$ cat config.mk
export PLATFORM = asap7
export DESIGN_NAME = fetch_unit
export DESIGN_NICKNAME = d
export VERILOG_FILES = /design/src/rtl/nrisc_pkg.sv /design/src/rtl/fetch_unit_pc_next.sv /design/src/rtl/fetch_unit.sv
export SDC_FILE = /design/constraint.sdc
export NUM_CORES = 1
export LEC_CHECK = 0
export ABC_AREA = 1
export BUFFER_PORTS_ARGS = -buffer_cell BUFx4_ASAP7_75t_R
export CAP_MARGIN = 40
export CELL_PAD_IN_SITES_DETAIL_PLACEMENT = 0
export CELL_PAD_IN_SITES_GLOBAL_PLACEMENT = 1
export CORE_UTILIZATION = 41
export CORNER = BC
export CTS_BUF_LIST = BUFx16f_ASAP7_75t_R
export CTS_CLUSTER_SIZE = 24
export DETAILED_ROUTE_END_ITERATION = 10
export PLACE_DENSITY = 0.87
export SYNTH_ARGS = -nofsm -noshare
export SYNTH_HDL_FRONTEND = slang
export SYNTH_SLANG_ARGS = --single-unit
$ cat constraint.sdc
# times in ps, capacitances in fF
create_clock -name clock -period 490 [get_ports clock]
set_input_delay 147 -clock clock [delete_from_list [all_inputs] [get_ports clock]]
set_output_delay 147 -clock clock [all_outputs]
set_load 5 [all_outputs]
$ cat src/rtl/nrisc_pkg.sv
// Shared widths, fetch FSM encoding and reset PC for the nrisc core.
package nrisc_pkg;

  localparam int WORD_W = 8;
  localparam int IMM_W  = 3;

  localparam logic [WORD_W-1:0] RESET_PC_DEF = 8'h00;

  typedef enum logic [1:0] {
    ST_IDLE  = 2'd0,
    ST_FETCH = 2'd1,
    ST_HOLD  = 2'd2
  } fetch_state_e;

endpackage

$ cat src/rtl/fetch_unit_pc_next.sv
// Next-PC adder: branch offset or sequential +1, modulo 2^WORD_W.
module pc_next
  import nrisc_pkg::*;
(
  input  logic [WORD_W-1:0] pc,
  input  logic [WORD_W-1:0] imm_ext,
  input  logic              branch_taken,
  output logic [WORD_W-1:0] next_pc
);

  logic [WORD_W-1:0] incr;

  always_comb begin
    incr    = branch_taken ? imm_ext : WORD_W'(1);
    next_pc = pc + incr;
  end

endmodule

$ cat src/rtl/fetch_unit.sv
// Instruction fetch FSM (IDLE/FETCH/HOLD) with stall and PC-relative branch.
// Optional ack timeout with sticky fault enabled by `define FETCH_TIMEOUT_EN.
module fetch_unit
  import nrisc_pkg::*;
#(
  parameter logic [WORD_W-1:0] RESET_PC    = RESET_PC_DEF,
  parameter int                TIMEOUT_CYC = 15
) (
  input  logic              clock,
  input  logic              reset,
  output logic              imem_req,
  output logic [WORD_W-1:0] imem_addr,
  input  logic              imem_ack,
  input  logic [WORD_W-1:0] imem_data,
  input  logic              stall,
  input  logic              branch_taken,
  input  logic [WORD_W-1:0] imm_ext,
  output logic [WORD_W-1:0] pc,
  output logic [WORD_W-1:0] instr,
  output logic              instr_valid,
  output logic [IMM_W-1:0]  imm_field,
  output logic              fetch_fault
);

  if (TIMEOUT_CYC < 1 || TIMEOUT_CYC > 15) begin : g_bad_timeout
    $error("TIMEOUT_CYC out of range 1..15");
  end

  fetch_state_e      state_q, state_d;
  logic [WORD_W-1:0] pc_q, pc_d;
  logic [WORD_W-1:0] instr_q, instr_d;
  logic              valid_q, valid_d;
  logic [WORD_W-1:0] next_pc;

`ifdef FETCH_TIMEOUT_EN
  localparam logic [3:0] CNT_LIM = 4'(TIMEOUT_CYC - 1);
  logic [3:0] cnt_q, cnt_d;
  logic       fault_q, fault_d;
`endif

  pc_next u_pc_next (
    .pc           (pc_q),
    .imm_ext      (imm_ext),
    .branch_taken (branch_taken),
    .next_pc      (next_pc)
  );

  always_comb begin
    state_d = state_q;
    pc_d    = pc_q;
    instr_d = instr_q;
    valid_d = valid_q;
`ifdef FETCH_TIMEOUT_EN
    cnt_d   = cnt_q;
    fault_d = fault_q;
`endif
    unique case (state_q)
      ST_IDLE: begin
`ifdef FETCH_TIMEOUT_EN
        // a latched fault parks the unit until reset
        if (!fault_q) state_d = ST_FETCH;
`else
        state_d = ST_FETCH;
`endif
      end
      ST_FETCH: begin
        if (imem_ack) begin
          instr_d = imem_data;
          valid_d = 1'b1;
          state_d = ST_HOLD;
`ifdef FETCH_TIMEOUT_EN
          cnt_d   = 4'd0;
`endif
        end
`ifdef FETCH_TIMEOUT_EN
        else if (cnt_q == CNT_LIM) begin
          fault_d = 1'b1;
          cnt_d   = 4'd0;
          state_d = ST_IDLE;
        end else begin
          cnt_d = cnt_q + 4'd1;
        end
`endif
      end
      ST_HOLD: begin
        if (!stall) begin
          pc_d    = next_pc;
          valid_d = 1'b0;
          state_d = ST_FETCH;
        end
      end
      default: state_d = ST_IDLE;
    endcase
  end

  always_ff @(posedge clock) begin
    if (reset) begin
      state_q <= ST_IDLE;
      pc_q    <= RESET_PC;
      instr_q <= '0;
      valid_q <= 1'b0;
`ifdef FETCH_TIMEOUT_EN
      cnt_q   <= 4'd0;
      fault_q <= 1'b0;
`endif
    end else begin
      state_q <= state_d;
      pc_q    <= pc_d;
      instr_q <= instr_d;
      valid_q <= valid_d;
`ifdef FETCH_TIMEOUT_EN
      cnt_q   <= cnt_d;
      fault_q <= fault_d;
`endif
    end
  end

  assign imem_req    = (state_q == ST_FETCH);
  assign imem_addr   = pc_q;
  assign pc          = pc_q;
  assign instr       = instr_q;
  assign instr_valid = valid_q;
  assign imm_field   = instr_q[IMM_W-1:0];
`ifdef FETCH_TIMEOUT_EN
  assign fetch_fault = fault_q;
`else
  assign fetch_fault = 1'b0;
`endif

endmodule

==> results of run 1 <==
-- cells by family (layout without fill, tap and decap cells) --
family / count (synthesis) / in the layout
xor+xnor: 7 / 7
fa+ha+maj: 1 / 1
buf+inv: 54 / 91
flops: 19 / 19
other cells: 1 / 1
compound gates: 53 / 53
simple gates: 40 / 40
-- flip-flops by register name, summed over array words and instances (netlist names) --
signal	cells
instr	8
state_q	2
imem_addr	8
instr_valid	1
-- worst reg2reg max path, stage by stage (launching register included) --
cell      delay, ps
DFFHQNx1         45
AOI21x1          20
INVx1            14
FAx1             19
INVx1            15
NOR3x1           16
NOR2x1           13
XNOR2x1          17
AOI21x1           9
-- routing by layer --
metal	vias up	GRT usage	wire, um
M1	596	-	-
M3	91	0.102	149
M4	26	0.0299	46
M7	-	0	0
M6	0	0	0
M5	0	0.0220	17
M2	687	0.124	137
-- worst paths after layout --
check / startpoint / to / slack [ps] / depth (start not counted)
min: imem_addr[0]$_SDFFE_PP0P_ / imem_addr[0]$_SDFFE_PP0P_ / 42 / 1
min reg2reg: imem_addr[0]$_SDFFE_PP0P_ / imem_addr[0]$_SDFFE_PP0P_ / 42 / 1
max reg2reg: imem_addr[0]$_SDFFE_PP0P_ / imem_addr[4]$_SDFFE_PP0P_ / 310 / 8
max: branch_taken / imem_addr[4]$_SDFFE_PP0P_ / 210 / 9
-- power by group --
| part | internal [mW] | switching [mW] | total [mW] |
|---|---|---|---|
| Clock | 0.0565 | 0.0240 | 0.0805 |
| Combinational | 0.0229 | 0.0255 | 0.0485 |
| Sequential | 0.0638 | 0.00189 | 0.0657 |
-- placed cells by master (no fill, tap or decap), types with 4 or more instances in the layout --
cell | synthesis | routed
BUFx4 | 0 | 49
INVx1 | 35 | 35
OA21x2 | 23 | 23
DFFHQNx1 | 19 | 19
AOI21x1 | 16 | 16
NAND2x1 | 14 | 14
NOR2x1 | 11 | 11
AO21x1 | 8 | 8
OAI21x1 | 6 | 6
INVx2 | 3 | 4
XOR2x2 | 4 | 4
-- layout make-up --
type	instances	area, um2
tap	50	1.46
sequential	19	5.54
timing repair buffer	49	5.00
tie	1	0.0437
clock inverter	1	0.0583
multi-input combinational	101	11.1
fill	272	20.8
clock buffer	3	0.962
inverter	38	1.71
==> results.yml, run 1 <==
outcome:
  status: "complete, no violations"
worst_setup_path:
  critPathCaptureType: "flop"
  crit_type: "input port to flop"
  critPathRequiredTime_ps: 506
  worst-path-buf-inv: 3
  max_stage_delay_ps: 27
  cp_max_fo: 13
  critPathTopFamily: "buffers and inverters"
  cp_slowest_cell: "BUFx4"
  path_cells: "BUFx4 > AOI21x1 > INVx1 > FAx1 > INVx1 > NOR3x1 > NOR2x1 > XNOR2x1 > AOI21x1"
  worstPathArrival_ps: 296
  cp-start-kind: "input port"
cts:
  ctsHoldBuffers: 0
  cts_tree: "done"
  path_clk_slew_ps: 8
  ctsResizeCount: 0
  clk_latency_ps: 28
  clockBufferDepth: 2
  cts-root-buf: "BUFx16f"
  postCtsSetupRepairBufs: 0
  cts_buffers: 3
  cts.sinks: 19
  h-tree-depth: 1
floorplan:
  ios: 51
  row_count: 25
  die_y_um: 8.94
  die-area_um2: 80.0
  core_area_um2: 46.7
  start_util: 0.424
  die_x_um: 8.94
logic_synthesis:
  synth_cell_type_count: 25
  synth_xor_xnor_area_share: 0.0583
  syn_inst: 175
  ys.warnings.count: 1
  syn_nets: 197
  syn-cell-area_um2: 19.8
  synth_comb_area_leader: "compound AO/OA/AOI/OAI gates"
  postSynth.asyncResetShare: 0
  synth_top_area_cell: "DFFHQNx1"
  ys_seq_area_frac: 0.280
  synth-simple-area-share: 0.206
  synth_top_area_share: 0.280
  avgSynthCellArea_um2: 0.113
  synthAdderAreaFrac: 0.0103
  synth-compound-area-share: 0.284
  synth_top_cells_by_count: "35 x INVx1, 23 x OA21x2, 19 x DFFHQNx1, 16 x AOI21x1"
  synth_ff_type: "DFFHQNx1"
  synthTopCellsByArea: "DFFHQNx1 28%, OA21x2 12%, AOI21x1 9.4%"
  ys_ff_latch: 19
  yosysMostFrequentCell: "INVx1"
job:
  maxCapViolations: 0
sta:
  worstMarginPinSlew_ps: 69.6
  holdWs_ps: 41.5
  fin_crit_sh: 0.571
  fin_ws_ps: 210
  max_slew_margin: 0.783
  finalHoldViolations: 0
  final.setup_skew_ps: 1.19
  finalSetupViolations: 0
  clock.fmax_mhz: 3570
  post-route-min-period_ps: 280
  grt_setup_unrepaired: "false"
  slew_viol_final: 0
  tns_ps: 0
placed_design:
  gp_congestion: 0.501
  hpwl_um: 291
  placed_cells: 258
  post-place-ws_ps: 179
  placed_cell_area_um2: 24.8
  io_buffers: 49
power:
  ir_drop_uv: 2390
  p_leak_nw: 17.5
  p_per_area_nw_per_um2: 7540
  power_mw: 0.195
cells_and_area:
  area_growth_pct: 30.6
  diodes: 0
  final_cell_area_um2: 25.8
  stdcell_count: 262
  final_nets: 235
  utilization: 0.553
  layout-drive-gt1-share: 0.434
global_routing:
  grt_pass1_vias: 1394
  track_usage: 0.0565
  overflow: 0
  grt_max_degree: 15
  grt_pass1_wl_um: 581
detailed_routing:
  wire_per_inst_um: 1.34
  routed_wl_um: 350
  via_per_inst: 5.34
  firstDrtPassIters: 2
  drt_iter0_markers: 3
  routed-via-count: 1400
  drc: 0
  drtAntennaViolNets: 0
hold_path:
  hold_class: "flop to flop"
No activity file was read; power rests on OpenSTA's default activity.
==> inputs of run 2 (changes only) <==
Settings changed: CORE_UTILIZATION 41 to 35, PLACE_DENSITY 0.87 to 0.79.
Clock period 490 ps to 229 ps, I/O delays scaled along.
==> run 2 against run 1 <==
Against the previous run: highest routed layer unchanged; sequential share of layout area is 0.35 points lower; flip-flop and latch count is the same; combinational power increased by 120%; sequential power is 110% higher; core utilization is 7.0 points lower; largest power group unchanged; clock skew rose by 0.33 ps; critical path depth is 7 lower; die area is 13% higher; register-to-register slack worse by 260 ps; design area increased by 1.6%; largest cell class unchanged.
==> results.yml, run 2 (synthesis results as in run 1) <==
worst_setup_path:
  crit_type: "flop to primary output"
  regToRegEndpoint: "imem_addr[4]$_SDFFE_PP0P_"
  cp-start-kind: "flop"
  critPathRequiredTime_ps: 160
  worstReg2RegStart: "imem_addr[0]$_SDFFE_PP0P_"
  r2r_cells: 8
  worstPathArrival_ps: 121
  cp_max_fo: 4
  critPathCaptureType: "primary output"
  r2r_slack_ps: 55
global_routing:
  grt_pass1_wl_um: 587
  overflow: 0
  grt_max_degree: 15
  grt_pass1_vias: 1368
  track_usage: 0.0507
sta:
  max_slew_margin: 0.771
  grt_setup_unrepaired: "false"
  clock.fmax_mhz: 5280
  finalHoldViolations: 0
  worstMarginPinSlew_ps: 73.2
  finalSetupViolations: 0
  final.setup_skew_ps: 1.52
  slew_viol_final: 0
  tns_ps: 0
  fin_crit_sh: 0.827
  post-route-min-period_ps: 189
floorplan:
  start_util: 0.364
  die_x_um: 9.52
  ios: 51
  core_area_um2: 54.3
  die-area_um2: 90.5
  die_y_um: 9.52
  row_count: 27
cts:
  path_clk_slew_ps: 8
  h-tree-depth: 1
  cts.sinks: 19
  ctsHoldBuffers: 0
  cts_tree: "done"
  clk_latency_ps: 28
  clockBufferDepth: 2
  cts-root-buf: "BUFx16f"
  postCtsSetupRepairBufs: 0
  ctsResizeCount: 0
  cts_buffers: 3
detailed_routing:
  drtAntennaViolNets: 0
  routed_wl_um: 354
  firstDrtPassIters: 3
  wl_m4_um: 39
  top_layer_used: "M5"
  via_per_inst: 5.08
  drt-m2-wl_um: 154
  routed-via-count: 1366
  wl_m3_um: 143
  drt_iter0_markers: 14
  drc: 0
  wire_per_inst_um: 1.32
hold_path:
  hold_class: "flop to flop"
  min_to: "imem_addr[0]$_SDFFE_PP0P_"
  hold-path-cell-count: 1
  worstHoldStart: "imem_addr[0]$_SDFFE_PP0P_"
power:
  p_leak_nw: 17.9
  ir_drop_uv: 4400
  p_per_area_nw_per_um2: 15800
placed_design:
  io_buffers: 49
  placed_cell_area_um2: 25.2
  gp_congestion: 0.514
  hpwl_um: 293
  placed_cells: 265
cells_and_area:
  final_cell_area_um2: 26.2
  utilization: 0.483
  final_nets: 238
  layout-drive-gt1-share: 0.437
  area_growth_pct: 32.7
  stdcell_count: 269
  diodes: 0
  mostFrequentLayoutCell: "BUFx4"
  final_cell_mix: "49 x BUFx4, 36 x INVx1, 23 x OA21x2, 19 x DFFHQNx1, 16 x AOI21x1"
job:
  maxCapViolations: 0
outcome:
  status: "complete, no violations"
## run 2: cell count changes in the layout (fill, tap and decap cells not counted)
cell	delta
BUFx3	+2
BUFx6f	+1
INVx1	+1
INVx2	-1
## run 2: how the worst max path moves through the flow
stage,from,endpoint,slack (ps)
floorplan,branch_taken,imem_addr[4]$_SDFFE_PP0P_,22
global placement,imm_ext[0],imem_addr[4]$_SDFFE_PP0P_,6
detailed placement,imm_ext[0],imem_addr[4]$_SDFFE_PP0P_,7
CTS,imem_addr[1]$_SDFFE_PP0P_,pc[1],38
global route,imm_ext[0],imem_addr[4]$_SDFFE_PP0P_,33
finish,imem_addr[1]$_SDFFE_PP0P_,pc[1],40
## run 2: layout make-up
cell class / instances / area, um2
Clock buffer: 3 / 0.962
Inverter: 38 / 1.71
Fill cell: 299 / 28.1
Timing Repair Buffer: 52 / 5.32
Tie cell: 1 / 0.0437
Clock inverter: 1 / 0.0437
Multi-Input combinational cell: 101 / 11.1
Tap cell: 54 / 1.57
Sequential cell: 19 / 5.54
## run 2: report_power, final
group	total (mW)	internal (mW)	switching (mW)
clock network	0.170	0.120	0.0495
registers	0.141	0.137	0.00406
logic	0.105	0.0502	0.0549
## run 2: per-layer routing
| metal | vias to the layer above | global-route usage |
|---|---|---|
| M1 | 604 | - |
| M2 | 667 | 0.118 |
| M3 | 68 | 0.0819 |
| M4 | 27 | 0.0285 |
| M5 | 0 | 0.0235 |
| M6 | 0 | 0 |
| M7 | - | 0 |
## run 2: worst max-delay path, stage by stage, from the launching register on
cell	delay, ps
DFFHQNx1	50
INVx1	17
BUFx4	25
## run 2: metrics by stage
step	setup slack (ps)	power, mW	hold WS (ps)
2_1_floorplan	21.9	0.218	38.6
3_3_place_gp	5.81	0.249	41.6
3_5_place_dp	7.24	0.249	41.9
4_1_cts	38.5	0.419	42.9
5_1_grt	33.1	0.426	43.9
6_report	39.5	0.416	42.5
==> inputs of run 3 (changes only) <==
Clock period 229 ps to 160 ps, I/O delays scaled along.
==> run 3 against run 2 <==
Against the previous run: register-to-register slack got worse by 54 ps; flip-flop and latch count did not move; design area rose by 8.5%; critical path depth rose by 6; worst hold slack got worse by 2.3 ps; clock skew fell by 0.48 ps; combinational power rose by 57%; final cell count rose by 6.7%.
==> results.yml, run 3 (synthesis results as in run 1) <==
worst_setup_path:
  critPathTopFamily: "flip-flops"
  startpoint: "imem_addr[0]$_SDFFE_PP0P_"
  worstPathArrival_ps: 177
  critPathCaptureType: "flop"
  cp_max_fo: 2
  critPathRequiredTime_ps: 178
  crit_type: "flop to flop"
  worstReg2RegStart: "imem_addr[0]$_SDFFE_PP0P_"
  max_stage_delay_ps: 39
  path_cells: "AOI21x1 > INVx2 > FAx1 > INVx1 > NOR3x1 > NOR2x1 > XNOR2x1 > AOI21x1"
  worst-path-buf-inv: 2
  cp-start-kind: "flop"
  cp_common_cell: "AOI21x1"
  cp_slowest_cell: "DFFHQNx1"
cts:
  path_clk_slew_ps: 9
  clockBufferDepth: 2
  clk_latency_ps: 28
  cts_buffers: 3
  cts-root-buf: "BUFx16f"
  ctsHoldBuffers: 0
  cts_tree: "done"
  cts.sinks: 19
  h-tree-depth: 1
floorplan:
  die_y_um: 9.52
  row_count: 27
  core_area_um2: 54.3
  die_x_um: 9.52
  start_util: 0.364
  ios: 51
  die-area_um2: 90.5
sta:
  grt_setup_unrepaired: "true"
  worstMarginPinSlew_ps: 54.0
  finalHoldViolations: 0
  tns_ps: 0
  clock.fmax_mhz: 6290
  max_slew_margin: 0.831
  fin_crit_sh: 0.994
  fin_ws_ps: 0.949
  slew_viol_final: 0
  final.setup_skew_ps: 1.04
  finalSetupViolations: 0
  post-route-min-period_ps: 159
hold_path:
  worstHoldStart: "imem_data[6]"
  hold_class: "input port to flop"
power:
  p_per_area_nw_per_um2: 21600
  p_leak_nw: 20.8
  ir_drop_uv: 6800
cells_and_area:
  diodes: 0
  utilization: 0.524
  final_cell_area_um2: 28.5
  final_cell_mix: "43 x BUFx4, 29 x INVx1, 23 x OA21x2, 18 x DFFHQNx1"
  final_nets: 256
  layout-drive-gt1-share: 0.524
  area_growth_pct: 44.0
  mostFrequentLayoutCell: "BUFx4"
global_routing:
  overflow: 0
  grt_pass1_wl_um: 638
  track_usage: 0.0546
  grt_max_degree: 15
  grt_pass1_vias: 1521
placed_design:
  post-place-ws_ps: -39.5
  placed_cell_area_um2: 26.5
  hpwl_um: 312
  gp_congestion: 0.520
  io_buffers: 49
job:
  maxCapViolations: 0
detailed_routing:
  via_per_inst: 5.10
  routed_wl_um: 378
  drc: 0
  routed-via-count: 1463
  drt_iter0_markers: 20
  firstDrtPassIters: 2
  drtAntennaViolNets: 0
  wire_per_inst_um: 1.32
outcome:
  status: "complete, no violations"
[run 3: changes by cell type in the layout (fill, tap and decap cells not counted), moves of 5 or more]
cell    change
BUFx4       -6
BUFx6f      +5
INVx2       +7
BUFx3      +14
BUFx4f      +5
INVx1       -7
[run 3: per-stage QoR]
stage               instances  hold slack (ps)  total power [mW]
floorplan                 175             38.6             0.312
global placement          278             48.0             0.365
detailed placement        278             48.2             0.365
CTS                       286             40.2             0.615
global route              287             39.3             0.629
finish                    287             40.2             0.615
[run 3: metal layers]
| metal | share of wire | wire, um | track usage |
|---|---|---|---|
| M2 | 0.41 | 155 | 0.119 |
| M5 | 0.045 | 17 | 0.0158 |
| M6 | 0 | 0 | 0 |
| M3 | 0.43 | 164 | 0.104 |
| M4 | 0.11 | 40 | 0.0266 |
| M7 | 0 | 0 | 0 |
[run 3: power breakdown]
part	total [mW]	internal, mW	leakage, nW	switching (mW)
sequential	0.200	0.195	3.15	0.00497
combinational	0.165	0.0815	16.6	0.0838
clock	0.249	0.173	1.01	0.0763
[run 3: area by class of cell]
cell class	count	area (um2)
Clock inverter	1	0.0583
Multi-Input combinational cell	101	11.2
Clock buffer	3	0.962
Tap cell	54	1.57
Sequential cell	19	5.55
Timing Repair Buffer	70	7.25
Inverter	38	1.79
Tie cell	1	0.0437
Fill cell	317	25.9
[run 3: worst reg2reg max path: stages (launching register included)]
cell and delay (ps):
DFFHQNx1 39, AOI21x1 17, INVx2 9, FAx1 16
INVx1 14, NOR3x1 15, NOR2x1 15, XNOR2x1 17
AOI21x1 9
[run 3: what timing repair did]
item | in CTS | in global routing
pin swaps | 2 | 3
setup buffers | 4 | 1
resized for setup | 9 | 10
endpoints found under the setup margin | 11 | 12
[run 3: worst paths after layout]
path	end	slack (ps)	cells past startpoint
worst max-delay path	imem_addr[4]$_SDFFE_PP0P_	0.9	8
worst min register to register	imem_addr[4]$_SDFFE_PP0P_	48	2
worst max register to register	imem_addr[4]$_SDFFE_PP0P_	0.9	8
worst min-delay path	instr[6]$_SDFFE_PP0P_	40	2
